**config.mk**
```make
export PLATFORM = asap7
export DESIGN_NAME = pipe_hazard_ctrl
export DESIGN_NICKNAME = d
export VERILOG_FILES = /design/src/rtl/pipe_hazard_ctrl.sv
export SDC_FILE = /design/constraint.sdc
export NUM_CORES = 1
export LEC_CHECK = 0
export BUFFER_PORTS_ARGS = -buffer_cell BUFx2_ASAP7_75t_R
export CAP_MARGIN = 5
export CORE_MARGIN = 1
export CORE_UTILIZATION = 44
export CORNER = TC
export CTS_BUF_LIST = BUFx8_ASAP7_75t_R
export CTS_CLUSTER_SIZE = 24
export DETAILED_ROUTE_END_ITERATION = 12
export PLACE_DENSITY = 0.77
export SYNTH_ARGS = -nofsm -noshare
export SYNTH_HDL_FRONTEND = slang
export SYNTH_SLANG_ARGS = --single-unit
```
**constraint.sdc**
```tcl
# times in ps, capacitances in fF
create_clock -name clk_i -period 590 [get_ports clk_i]
set_clock_uncertainty 20 [all_clocks]
set_input_delay 59 -clock clk_i [delete_from_list [all_inputs] [get_ports clk_i]]
set_output_delay 59 -clock clk_i [all_outputs]
set_load 5 [all_outputs]
```
**src/rtl/pipe_hazard_ctrl.sv**
```systemverilog
// Stall/flush sequencer for the 5-stage RV32I pipeline: load-use, taken-branch and
// LSU-wait hazards, with an LSU timeout that halts the pipe and saturating event counters.
module pipe_hazard_ctrl #(
  parameter int MEM_TIMEOUT = 16,
  parameter int CNT_W       = 32
) (
  input  logic             clk_i,
  input  logic             rst_ni,
  input  logic [4:0]       id_rs1_adi,
  input  logic [4:0]       id_rs2_adi,
  input  logic             id_rs1_usei,
  input  logic             id_rs2_usei,
  input  logic [4:0]       ex_rd_adi,
  input  logic             ex_rd_wreni,
  input  logic             ex_is_ldi,
  input  logic             ex_br_takeni,
  input  logic             mem_reqi,
  input  logic             mem_acki,
  output logic             pc_eno,
  output logic             if_id_eno,
  output logic             id_ex_eno,
  output logic             ex_mem_eno,
  output logic             if_id_flusho,
  output logic             id_ex_flusho,
  output logic             mem_wb_flusho,
  output logic [1:0]       state_o,
  output logic             err_o,
  output logic [CNT_W-1:0] stall_cnt_o,
  output logic [CNT_W-1:0] flush_cnt_o
);

  localparam int WCNT_W = $clog2(MEM_TIMEOUT + 1);

  typedef enum logic [1:0] {
    ST_INIT    = 2'd0,
    ST_RUN     = 2'd1,
    ST_MEMWAIT = 2'd2,
    ST_HALT    = 2'd3
  } state_e;

  state_e             state_q, state_d;
  logic [WCNT_W-1:0]  wcnt_q, wcnt_d;
  logic               err_q, err_d;
  logic [CNT_W-1:0]   stall_cnt_q, stall_cnt_d;
  logic [CNT_W-1:0]   flush_cnt_q, flush_cnt_d;

  logic memstall, loaduse, active, stall_evt, flush_evt;

  assign memstall = mem_reqi & ~mem_acki;
  assign loaduse  = ex_is_ldi & ex_rd_wreni & (ex_rd_adi != 5'd0) &
                    ((id_rs1_usei & (id_rs1_adi == ex_rd_adi)) |
                     (id_rs2_usei & (id_rs2_adi == ex_rd_adi)));
  assign active   = (state_q == ST_RUN) || (state_q == ST_MEMWAIT);

  // NOTE: every output gets a default first so no path through the if-chain infers a latch.
  always_comb begin
    pc_eno        = 1'b0;
    if_id_eno     = 1'b0;
    id_ex_eno     = 1'b0;
    ex_mem_eno    = 1'b0;
    if_id_flusho  = 1'b1;
    id_ex_flusho  = 1'b1;
    mem_wb_flusho = 1'b1;
    if (active) begin
      if (memstall) begin
        // Whole front of the pipe frozen; a pending branch/load-use is re-seen after release.
        if_id_flusho  = 1'b0;
        id_ex_flusho  = 1'b0;
      end else if (ex_br_takeni) begin
        {pc_eno, if_id_eno, id_ex_eno, ex_mem_eno} = 4'b1111;
        mem_wb_flusho = 1'b0;
      end else if (loaduse) begin
        id_ex_eno     = 1'b1;
        ex_mem_eno    = 1'b1;
        if_id_flusho  = 1'b0;
        mem_wb_flusho = 1'b0;
      end else begin
        {pc_eno, if_id_eno, id_ex_eno, ex_mem_eno} = 4'b1111;
        {if_id_flusho, id_ex_flusho, mem_wb_flusho} = 3'b000;
      end
    end
  end

  assign stall_evt = active & ~pc_eno;
  assign flush_evt = active & ~memstall & ex_br_takeni;

  always_comb begin
    state_d     = state_q;
    wcnt_d      = wcnt_q;
    err_d       = err_q;
    stall_cnt_d = stall_cnt_q;
    flush_cnt_d = flush_cnt_q;
    case (state_q)
      ST_INIT: state_d = ST_RUN;
      ST_RUN, ST_MEMWAIT: begin
        if (memstall) begin
          // The timeout wins over the normal RUN/MEMWAIT transition.
          if (wcnt_q + WCNT_W'(1) == WCNT_W'(MEM_TIMEOUT)) begin
            state_d = ST_HALT;
            err_d   = 1'b1;
          end else begin
            wcnt_d  = wcnt_q + WCNT_W'(1);
            state_d = ST_MEMWAIT;
          end
        end else begin
          wcnt_d  = '0;
          state_d = ST_RUN;
        end
      end
      default: state_d = ST_HALT;
    endcase
    if (stall_evt && (stall_cnt_q != '1)) stall_cnt_d = stall_cnt_q + CNT_W'(1);
    if (flush_evt && (flush_cnt_q != '1)) flush_cnt_d = flush_cnt_q + CNT_W'(1);
  end

  // NOTE: state registers use non-blocking assignments so all of them update from pre-edge values.
  always_ff @(posedge clk_i or negedge rst_ni) begin
    if (!rst_ni) begin
      state_q     <= ST_INIT;
      wcnt_q      <= '0;
      err_q       <= 1'b0;
      stall_cnt_q <= '0;
      flush_cnt_q <= '0;
    end else begin
      state_q     <= state_d;
      wcnt_q      <= wcnt_d;
      err_q       <= err_d;
      stall_cnt_q <= stall_cnt_d;
      flush_cnt_q <= flush_cnt_d;
    end
  end

  assign state_o     = state_q;
  assign err_o       = err_q;
  assign stall_cnt_o = stall_cnt_q;
  assign flush_cnt_o = flush_cnt_q;

endmodule

```
==> metrics.md, run 1 <==
| Metric | Value |
|---|---|
| Endpoint of the worst register-to-register path | `stall_cnt_o[3]` |
| Number of optimization iterations in the first detailed-route pass | `4` |
| Leading post-synthesis cells by cell area | `DFFASRHQNx1 47%, XNOR2x2 14%, INVx1 5.7%` |
| # fillers | `699` |
| Vias in the first global route | `4000` |
| Total power draw | `0.000248 W` |
| Worst setup margin | `178 ps` |
| M3 routed WL | `535 um` |
| CTS Hold Buffers Added | `0` |
| Setup violation total in the final timing report | `0` |
| Arrival time at the worst endpoint | `429 ps` |
| Final standard cell area without fillers | `72.0 um2` |
| Pin count of the biggest net entering global routing | `42` |
| Power density over the cells | `3450 nW/um2` |
| Final Hold Fails | `0` |
| Max-cap check violation count | `0` |
| Worst setup timing slack at the placement stage | `186 ps` |
| Count of boundary I/O pins | `98` |
| Rel. slew slack | `43.3%` |
| Number of clock sinks | `72` |
| Final critical-path required period | `412 ps` |
| Total Routed Length | `1.13 mm` |
| Run status | `complete, no violations` |
| Source-to-sink clock delay at the later pin of the worst-skew pair | `52 ps` |
| Row Count | `42` |
| # port buffers | `97` |
| Proportion of netlist area held by the largest area contributor | `47.1%` |
| Slack of the worst reg-to-reg path | `178 ps` |
| GRT Resource Usage Total | `7.83%` |
| Global-route wire length before repair | `1.84 mm` |
| Initial detailed-routing violation count | `59` |
| Die Footprint | `181 um2` |
| RSZ-0062 raised after global routing | `no` |
| Clock Pin Slew Worst Setup and Hold Paths | `15 ps` |
| Detailed placement HPWL | `878 um` |
| Max Fclk | `2.42 GHz` |
| Final ANT Viol Nets | `0` |
| Leak | `56.3 nW` |
| Setup crit start kind | `flop` |
| Total number of yosys warnings | `1` |
| Drt via density | `6.40` |
| Number of buffers added for setup after CTS | `0` |
| Register bit count reported by yosys | `72` |
| Count of inserted antenna diode cells | `0` |
| Maximum count of clock buffers along a single path | `2` |
| Initial cell density of the core | `44.8%` |
| Yosys top cell by area | `DFFASRHQNx1` |
| Max rail drop VDD | `1.21 mV` |
| Die width | `13.5 um` |
| Routed wirelength normalized by instance count | `1.74 um` |
| Cells resized by post-CTS repair | `0` |
| Critical path start-end classification | `reg2reg` |
| Min-delay worst type | `in2async` |
| Topmost layer with routed signal wires | `M5` |
| M2 routed wirelength after detailed routing | `417 um` |
| Final TNS setup | `0 ps` |
| Logic depth of the worst register-to-register path | `6` |
| Area added between synthesis and finish | `24.3%` |
| Die Ht | `13.5 um` |
| Average cell area after synthesis | `0.148 um2` |
| Share of cells above drive strength 1 | `34.7%` |
| Sequential fraction of the synthesis area | `47.1%` |
| Critical Path Fanout Max | `14` |
| Area after detailed placement | `70.0 um2` |
| Via count | `4151` |
| Cell at the root of the clock tree | `BUFx8` |
| CTS tree | `built` |
| Global placement routability congestion | `0.563` |
| Gr ovfl total | `0` |
| Transition time at the pin with the least slew margin | `182 ps` |
| CP Data Required Time | `606 ps` |
| # nets final | `586` |
| Number of buffers created by CTS | `9` |
| Remaining DRCs | `0` |
| Final critical-path share of the clock period | `69.9%` |
| Area of the mapped netlist | `57.9 um2` |
| Worst R2R Start | `stall_cnt_o[1]` |
| Endpoint class of the critical path | `flop` |
| Number of distinct library cells after synthesis | `30` |
| CTS H-Tree Depth | `3` |
| Final hold slack | `20.3 ps` |
| Routed M4 length | `118 um` |
| Syn Inst Count | `390` |
| Final Max Slew Viols | `0` |
| Core Footprint | `129 um2` |
## critical path: stages (launching register included)
cell and delay (ps):
DFFASRHQNx1 74, OR4x1 57, OR3x1 57, OR3x1 57
NOR2x1 58, OR5x1 45, XNOR2x2 25
## power by group
part           switching, W  leakage (nW)  internal, W
clock             0.0000479          2.52    0.0000586
combinational     0.0000172          40.9    0.0000112
sequential       0.00000307          12.9     0.000110
total             0.0000681          56.3     0.000180
## worst max-delay path by stage
stage                    from              end  slack, ps  cells past startpoint
6_report       stall_cnt_o[1]   stall_cnt_o[3]        178                      6
5_1_grt        stall_cnt_o[1]   stall_cnt_o[3]        168                      6
4_1_cts        stall_cnt_o[1]   stall_cnt_o[3]        183                      6
3_5_place_dp   stall_cnt_o[1]   stall_cnt_o[3]        186                      6
3_3_place_gp   stall_cnt_o[1]   stall_cnt_o[3]        192                      6
2_1_floorplan  flush_cnt_o[0]  flush_cnt_o[28]        208                      6
## sequential cells by signal, summed over array words and instances, names as in the netlist
| signal | count |
|---|---|
| state_o | 2 |
| wcnt_q | 5 |
| flush_cnt_o | 32 |
| err_o | 1 |
| stall_cnt_o | 32 |
## cell usage in the layout, fill, tap and decap left out, types with 3 or more instances in the layout
cell,instances
AND3x1,7
OR4x1,20
TIEHIx1,72
INVx1,79
AOI21x1,8
NOR3x1,3
NOR2x1,18
OR5x1,13
AND4x1,8
BUFx8,10
AND2x2,7
BUFx2,97
OR3x1,36
XNOR2x2,52
AO21x1,7
OA21x2,11
NAND2x1,13
OA211x2,5
OAI21x1,8
DFFASRHQNx1,72
OR2x2,7
## logic make-up after synthesis
kind of cell	count (synthesis)	share of synthesized area, %
other cells	1	0.0755
compound gates	44	8.71
simple gates	134	22.1
buf+inv	84	6.77
flops	72	47.1
fa+ha+maj	1	0.227
xor+xnor	54	15.0
## per-layer routing
layer  vias up  track usage, %
M7           -               0
M1        1560               -
M5           0            3.51
M2        2242            17.2
M3         285            15.3
M4          64            2.72
M6           0               0
## synth_stat cells, drive strengths merged
| master | number |
|---|---|
| BUF | 8 |
| OR4 | 20 |
| OA31 | 1 |
| NAND2 | 13 |
| AND4 | 8 |
| AO21 | 7 |
| OA21 | 11 |
| OR2 | 7 |
| AO32 | 1 |
| NOR3 | 3 |
| OR3 | 36 |
| TIEHI | 1 |
| XOR2 | 1 |
| OA22 | 1 |
| DFFASRHQN | 72 |
| OR5 | 13 |
| AOI22 | 1 |
| XNOR2 | 53 |
| OA211 | 5 |
| INV | 76 |
| AOI21 | 8 |
| AND5 | 2 |
| OAI21 | 8 |
| AND3 | 7 |
| MAJ | 1 |
| AND2 | 7 |
| NOR2 | 18 |
| AO211 | 1 |
## through the flow
step / std cells / util (%)
floorplan: 461 / -
global placement: 635 / 54.2
detailed placement: 635 / 54.2
CTS: 649 / 55.7
global route: 649 / 55.7
finish: 649 / 55.7
## cell type report
type	count	area [um2]	share of cell area, %
multi-input cells	233	26.6	37.0
well taps	84	2.45	3.40
inverters	76	3.32	4.62
clock buffers	10	1.75	2.43
flip-flops and latches	72	27.3	37.9
repair buffers	98	7.16	9.95
tie cells	72	3.15	4.38
clock inverters	4	0.190	0.263
(Power assumes the default switching activity.)
==> inputs of run 2 (changes only) <==
ABC_AREA = 1   (was unset)
PLACE_DENSITY = 0.75   (was 0.77)
clock period = 385 ps   (was 590 ps; I/O delays follow)
==> run 2 against run 1 <==
  * Clock power rose by 68%
  * Non-clock buffer count is 12 higher
  * Utilization down 1.9 points
  * Synthesized area rose by 31%
  * Hold slack got worse by 18 ps
  * Combinational power rose to 14 times the previous value
  * Count of clock-buffer cells in the layout is the same
  * Register-to-register slack got worse by 160 ps
  * Largest power group is now combinational cells
  * Highest routed layer unchanged
==> metrics.md, run 2 <==
| Metric | Value |
|---|---|
| Number of buffers added for setup after CTS | `0 (unchanged)` |
| Slack of the worst reg-to-reg path | `20 ps (-158 ps)` |
| Die Footprint | `230 um2 (+26%)` |
| Number of clock sinks | `72 (unchanged)` |
| Final Hold Fails | `0 (unchanged)` |
| Die width | `15.2 um (+12%)` |
| Logic depth of the worst register-to-register path | `9 (+3)` |
| Proportion of netlist area held by the largest area contributor | `35.9% (-11 points)` |
| Clock Pin Slew Worst Setup and Hold Paths | `17 ps (+2 ps)` |
| Highest-count cells in the layout ignoring fill and taps | `98 x BUFx2, 97 x INVx1, 83 x NAND2x1, 81 x NOR2x1` |
| Min-delay worst type | `in2async` |
| Adder-cell share of the synthesized area | `0% (-0.23 points)` |
| Most used DFF post-synth | `DFFASRHQNx1` |
| CTS tree | `built` |
| Fraction of registers with async set/reset | `100% (unchanged)` |
| Final ANT Viol Nets | `0 (unchanged)` |
| Global-route wire length before repair | `2.33 mm (+27%)` |
| CP Data Required Time | `404 ps (-202 ps)` |
| Yosys top cell by area | `DFFASRHQNx1` |
| Post-Route Utilization | `53.7% (-1.9 points)` |
| Core Footprint | `170 um2 (+32%)` |
| Synth top cells by count | `97 x INVx1, 83 x NAND2x1, 81 x NOR2x1` |
| Leading post-synthesis cells by cell area | `DFFASRHQNx1 36%, XOR2x2 9.9%, NAND2x1 9.5%` |
| Critical path start-end classification | `reg2reg` |
| Worst Setup SP | `stall_cnt_o[0]` |
| Maximum count of clock buffers along a single path | `2 (unchanged)` |
| Final cell count without fillers | `853 (+31%)` |
| Number of buffers created by CTS | `9 (unchanged)` |
| Syn Inst Count | `570 (+46%)` |
| CTS H-Tree Depth | `3 (unchanged)` |
| Routed wirelength normalized by instance count | `1.63 um (-6.2%)` |
| Slowest Stage Delay on Critical Path | `78 ps (+4 ps)` |
| Detailed placement HPWL | `1.12 mm (+27%)` |
| Drt via density | `5.90 (-7.8%)` |
| Final hold slack | `2.32 ps (-17.9 ps)` |
| Synthesized-area fraction occupied by xor and xnor cells | `10.1% (-4.8 points)` |
| Worst R2R Start | `stall_cnt_o[0]` |
| # fillers | `871 (+25%)` |
| Simple-gate portion of the synthesized area | `36.7% (+15 points)` |
| Count of inserted antenna diode cells | `0 (unchanged)` |
| Number of optimization iterations in the first detailed-route pass | `3 (-1)` |
| Setup crit start kind | `flop` |
| # port buffers | `97 (unchanged)` |
| Setup violation total in the final timing report | `0 (unchanged)` |
| Count of boundary I/O pins | `98 (unchanged)` |
| Compound-gate portion of the synthesized area | `9.71% (+1.0 points)` |
| GRT Resource Usage Total | `7.72% (-0.11 points)` |
| RSZ-0062 raised after global routing | `no` |
| Cell at the root of the clock tree | `BUFx8` |
| Via count | `5030 (+21%)` |
| Final TNS setup | `0 ps (unchanged)` |
| Capturing instance or port of the critical path | `stall_cnt_o[0]` |
| Rel. slew slack | `43.4% (+0.11 points)` |
| Max rail drop VDD | `3.17 mV (+160%)` |
| Main combinational cell family by area after synthesis | `simple AND/OR/NAND/NOR gates` |
| Total Routed Length | `1.39 mm (+23%)` |
| Initial detailed-routing violation count | `60 (+1.7%)` |
| Power density over the cells | `8830 nW/um2 (+160%)` |
| Register Area | `27.3 um2 (unchanged)` |
| Share of cells above drive strength 1 | `32.4% (-2.3 points)` |
| Max Fclk | `2.74 GHz (+13%)` |
| Max-cap check violation count | `0 (unchanged)` |
| Sequential fraction of the synthesis area | `35.9% (-11 points)` |
| Transition time at the pin with the least slew margin | `181 ps (-0.350 ps)` |
| Total power draw | `0.000807 W (+230%)` |
| Source-to-sink clock delay at the later pin of the worst-skew pair | `54 ps (+2 ps)` |
| Final critical-path share of the clock period | `94.9% (+25 points)` |
| Global placement routability congestion | `0.584 (+3.7%)` |
| Die Ht | `15.2 um (+12%)` |
| Pin count of the biggest net entering global routing | `40 (-4.8%)` |
| Combined area of the multi-input logic cells | `43.0 um2 (+61%)` |
| Endpoint of the worst register-to-register path | `stall_cnt_o[0]` |
| Remaining DRCs | `0 (unchanged)` |
| Slowest cell on the critical path | `DFFASRHQNx1` |
| Run status | `complete, no violations` |
| Total number of yosys warnings | `1 (unchanged)` |
| Number of distinct library cells after synthesis | `27 (-10%)` |
| Endpoint class of the critical path | `flop` |
| Average cell area after synthesis | `0.133 um2 (-10%)` |
| Gr ovfl total | `0 (unchanged)` |
| Register bit count reported by yosys | `72 (unchanged)` |
| Most common cell in the netlist | `INVx1` |
| Final critical-path required period | `365 ps (-47.2 ps)` |
| Row Count | `48 (+14%)` |
| Chain of cells forming the critical path | `NOR2x2, NAND2x2, NOR2x2, NAND2x2, INVx1, AOI21x1, OAI21x1, BUFx6f, XOR2x2` |
| Cell total after placement | `836 (+32%)` |
| Leak | `70.6 nW (+26%)` |
| Final Max Slew Viols | `0 (unchanged)` |
| Arrival time at the worst endpoint | `384 ps (-45 ps)` |
| Vias in the first global route | `5106 (+28%)` |
| Most common cell after layout, fill and taps aside | `BUFx2` |
| Area added between synthesis and finish | `20.1%` |
| Critical Path Fanout Max | `22 (+8)` |
| Initial cell density of the core | `44.7% (-0.065 points)` |
| # nets final | `776 (+32%)` |
| Area of the mapped netlist | `76.1 um2 (+31%)` |
## run 2: changes by cell type after synthesis, moves of 11 or more
| cell | delta |
|---|---|
| NAND2x1 | +70 |
| NOR2x1 | +63 |
| XNOR2x2 | -52 |
| XOR2x2 | +46 |
| NAND2x2 | +42 |
| OR3x1 | -35 |
| INVx1 | +21 |
| OR4x1 | -20 |
| AOI21x1 | +16 |
| NAND3x1 | +16 |
| OAI21x1 | +15 |
| OR5x1 | -13 |
| AND2x2 | +11 |
## run 2: final cells by class
cell class / instances / share of cell area (%)
flip-flops and latches: 72 / 29.9
tie cells: 72 / 3.45
repair buffers: 110 / 9.16
inverters: 103 / 5.04
multi-input cells: 384 / 47.1
well taps: 96 / 3.06
clock buffers: 10 / 1.91
clock inverters: 6 / 0.447
## run 2: kinds of logic after synthesis
group,count (synthesis)
buffers and inverters,113
DFF,72
and+or+nand+nor,269
AOI/OAI and AO/OA,67
other,1
xor gates and xnor gates,48
## run 2: per-layer routing
layer  wire, um  GRT usage [%]  vias up  share of wire (%)
M1            -              -     2006                  -
M2          510           16.4     2732                 37
M3          718           16.5      225                 52
M4          108           2.12       67                7.8
M5           52           2.37        0                3.7
M6            0              0        0                  0
M7            0              0        -                  0
## run 2: worst max-delay path, delay by kind of cell, from the launching register on
| family | cells | cell delay (ps) |
|---|---|---|
| flip-flops | 1 | 78 |
| XOR/XNOR | 1 | 41 |
| buffers and inverters | 2 | 55 |
| AND/OR/NAND/NOR | 4 | 113 |
| AO/OA/AOI/OAI | 2 | 34 |
## run 2: metrics by stage
step                area [um2]  worst slack (ps)
floorplan                 79.2              18.3
global placement          89.2              28.0
detailed placement        89.2              21.5
CTS                       91.4              20.4
global route              91.4              4.77
finish                    91.4              19.7
## run 2: repair_timing
action,4_1_cts,5_1_grt
hold endpoints to repair,33,0
resized for setup,0,0
hold buffers,1,0
## run 2: worst min path at each step
stage | from | to | slack (ps)
finish | rst_ni | flush_cnt_o[27] | 2
global route | rst_ni | flush_cnt_o[27] | 7
CTS | rst_ni | flush_cnt_o[27] | 8
detailed placement | stall_cnt_o[31] | stall_cnt_o[31] | 42
global placement | stall_cnt_o[31] | stall_cnt_o[31] | 42
floorplan | rst_ni | err_o | -3
## run 2: report_power, final
group | internal [W] | total [W] | switching (W)
registers | 0.000198 | 0.000233 | 0.0000344
clock network | 0.0000931 | 0.000178 | 0.0000849
logic | 0.000131 | 0.000396 | 0.000265
total | 0.000423 | 0.000807 | 0.000385
==> inputs of run 3 (changes only) <==
ABC_AREA = unset   (was 1)
CAP_MARGIN = unset   (was 5)
PLACE_DENSITY = 0.77   (was 0.75)
==> run 3 against run 2 <==
  * Count of clock-buffer cells in the layout is 2 higher
  * Setup slack got worse by 3.1 ps
  * Combinational power decreased by 88%
  * Critical path type unchanged
  * Critical endpoint is now flush_cnt_o[28]
==> metrics.md, run 3 (same netlist as run 1, synthesis figures left out) <==
| Metric | Value |
|---|---|
| Run status | `complete, no violations` |
| Endpoint class of the critical path | `flop` |
| Max-cap check violation count | `0 (unchanged)` |
| Area after detailed placement | `72.3 um2 (-19%)` |
| Worst Path Buf+Inv | `0 (-2)` |
| CP Data Required Time | `399 ps (-5 ps)` |
| Final standard cell area without fillers | `74.7 um2 (-18%)` |
| Core Footprint | `129 um2 (-24%)` |
| Number of optimization iterations in the first detailed-route pass | `4 (+1)` |
| Final Max Slew Viols | `0 (unchanged)` |
| Rel. slew slack | `58.4% (+15 points)` |
| Most common cell after layout, fill and taps aside | `BUFx2` |
| Drt via density | `6.31 (+7.1%)` |
| Leak | `61.5 nW (-13%)` |
| Die Footprint | `181 um2 (-21%)` |
| Die width | `13.5 um (-11%)` |
| Arrival time at the worst endpoint | `382 ps (-2 ps)` |
| Final ANT Viol Nets | `0 (unchanged)` |
| Max rail drop VDD | `2.19 mV (-31%)` |
| Row Count | `42 (-13%)` |
| Area added between synthesis and finish | `29.0%` |
| Logic depth of the worst register-to-register path | `6 (-3)` |
| Transition time at the pin with the least slew margin | `133 ps (-48.0 ps)` |
| CTS tree | `built` |
| Count of inserted antenna diode cells | `0 (unchanged)` |
| Setup crit start kind | `flop` |
| Worst path top cell family by delay | `simple AND/OR/NAND/NOR gates` |
| Share of cells above drive strength 1 | `38.3% (+5.9 points)` |
| Clock Pin Slew Worst Setup and Hold Paths | `15 ps (-2 ps)` |
| Critical path start-end classification | `reg2reg` |
| Initial cell density of the core | `44.8% (+0.065 points)` |
| Final cell count without fillers | `677 (-21%)` |
| Detailed placement HPWL | `906 um (-19%)` |
| Highest-count cells in the layout ignoring fill and taps | `98 x BUFx2, 77 x INVx1, 72 x DFFASRHQNx1, 72 x TIEHIx1, 52 x XNOR2x2` |
| Vias in the first global route | `4111 (-19%)` |
| Global placement routability congestion | `0.556 (-4.8%)` |
| Count of boundary I/O pins | `98 (unchanged)` |
| Final hold slack | `4.09 ps (+1.76 ps)` |
| # nets final | `612 (-21%)` |
| Cell total after placement | `660 (-21%)` |
| GRT Resource Usage Total | `8.10% (+0.37 points)` |
| Pin count of the biggest net entering global routing | `73 (+83%)` |
| RSZ-0062 raised after global routing | `no` |
| Number of clock sinks | `72 (unchanged)` |
| Chain of cells forming the critical path | `OR4x1, OR5x1, OR3x1, OR5x1, OR3x1, XNOR2x1` |
| Initial detailed-routing violation count | `72 (+20%)` |
| CTS H-Tree Depth | `3 (unchanged)` |
| Endpoint of the worst register-to-register path | `flush_cnt_o[28]` |
| Critical Path Fanout Max | `4 (-82%)` |
| Slack of the worst reg-to-reg path | `17 ps (-3 ps)` |
| Final critical-path share of the clock period | `95.7% (+0.81 points)` |
| Power density over the cells | `5400 nW/um2 (-39%)` |
| Slowest cell on the critical path | `DFFASRHQNx1` |
| # port buffers | `97 (unchanged)` |
| Min-delay worst type | `in2async` |
| Remaining DRCs | `0 (unchanged)` |
| Final critical-path required period | `368 ps (+3.11 ps)` |
| Source-to-sink clock delay at the later pin of the worst-skew pair | `53 ps (about the same)` |
| Worst R2R Start | `flush_cnt_o[1]` |
| Max Fclk | `2.71 GHz (-0.84%)` |
| Gr ovfl total | `0 (unchanged)` |
| Global-route wire length before repair | `1.88 mm (-19%)` |
| Maximum count of clock buffers along a single path | `2 (unchanged)` |
| Via count | `4275 (-15%)` |
| Routed wirelength normalized by instance count | `1.69 um (+3.9%)` |
| Final Hold Fails | `0 (unchanged)` |
| Setup violation total in the final timing report | `0 (unchanged)` |
| Slowest Stage Delay on Critical Path | `70 ps (-8 ps)` |
| Number of buffers created by CTS | `9 (unchanged)` |
| Cell at the root of the clock tree | `BUFx8` |
| Final TNS setup | `0 ps (unchanged)` |
| Total Routed Length | `1.15 mm (-18%)` |
| Die Ht | `13.5 um (-11%)` |
run 3: cell count changes in the layout (fill, tap and decap cells not counted), sizes merged, moves of 13 or more:
cell	before	now
AOI21	24	8
BUF	120	136
INV	109	80
NAND2	125	13
NAND3	16	0
NOR2	83	18
OAI21	23	8
OR3	1	36
OR4	0	20
OR5	0	13
XNOR2	0	53
XOR2	48	1
run 3: report_power, final:
group          switching (W)  internal (W)
Combinational      0.0000282     0.0000189
Clock              0.0000770      0.000107
Sequential        0.00000339      0.000168
run 3: final cells by class:
class	count	area, um2
Clock buffer	12	2.10
Clock inverter	4	0.219
Fill cell	678	54.5
Inverter	76	3.32
Multi-Input combinational cell	233	26.7
Sequential cell	72	27.3
Tap cell	84	2.45
Tie cell	72	3.15
Timing Repair Buffer	124	9.48
run 3: worst max path at each step:
| stage | end | start | cells past startpoint | slack, ps |
|---|---|---|---|---|
| after floorplan | flush_cnt_o[28] | flush_cnt_o[0] | 6 | 3 |
| after global placement | stall_cnt_o[3] | stall_cnt_o[7] | 6 | 21 |
| after detailed placement | stall_cnt_o[3] | stall_cnt_o[7] | 6 | 15 |
| after CTS | stall_cnt_o[3] | stall_cnt_o[7] | 6 | 13 |
| after global routing | stall_cnt_o[18] | state_o[1] | 6 | 10 |
| final | flush_cnt_o[28] | flush_cnt_o[1] | 6 | 17 |
run 3: through the flow:
step / setup WS, ps / util [%] / power [W]
floorplan: 2.67 / - / 0.000204
global placement: 20.7 / 55.9 / 0.000222
detailed placement: 15.1 / 55.9 / 0.000223
CTS: 12.7 / 57.8 / 0.000405
global route: 10.5 / 57.8 / 0.000415
finish: 16.6 / 57.8 / 0.000403
run 3: metal layers:
layer | wire (um) | share of wire [%] | track usage (%) | up-vias
M7 | 0 | 0 | 0 | -
M6 | 0 | 0 | 0 | 0
M5 | 58 | 5.1 | 3.90 | 0
M4 | 106 | 9.2 | 2.72 | 61
M3 | 545 | 48 | 15.6 | 248
M2 | 435 | 38 | 17.8 | 2351
M1 | - | - | - | 1615
run 3: timing repair:
| action | 4_1_cts | 5_1_grt |
|---|---|---|
| resized for setup | 0 | 1 |
| setup endpoints to repair | 0 | 1 |
| setup buffers | 0 | 0 |
| endpoints found under the hold margin | 58 | 0 |
| hold buffers | 1 | 0 |
run 3: worst min-delay path, stage by stage:
cell    delay [ps]
BUFx2           13
BUFx2           16
BUFx6f          43
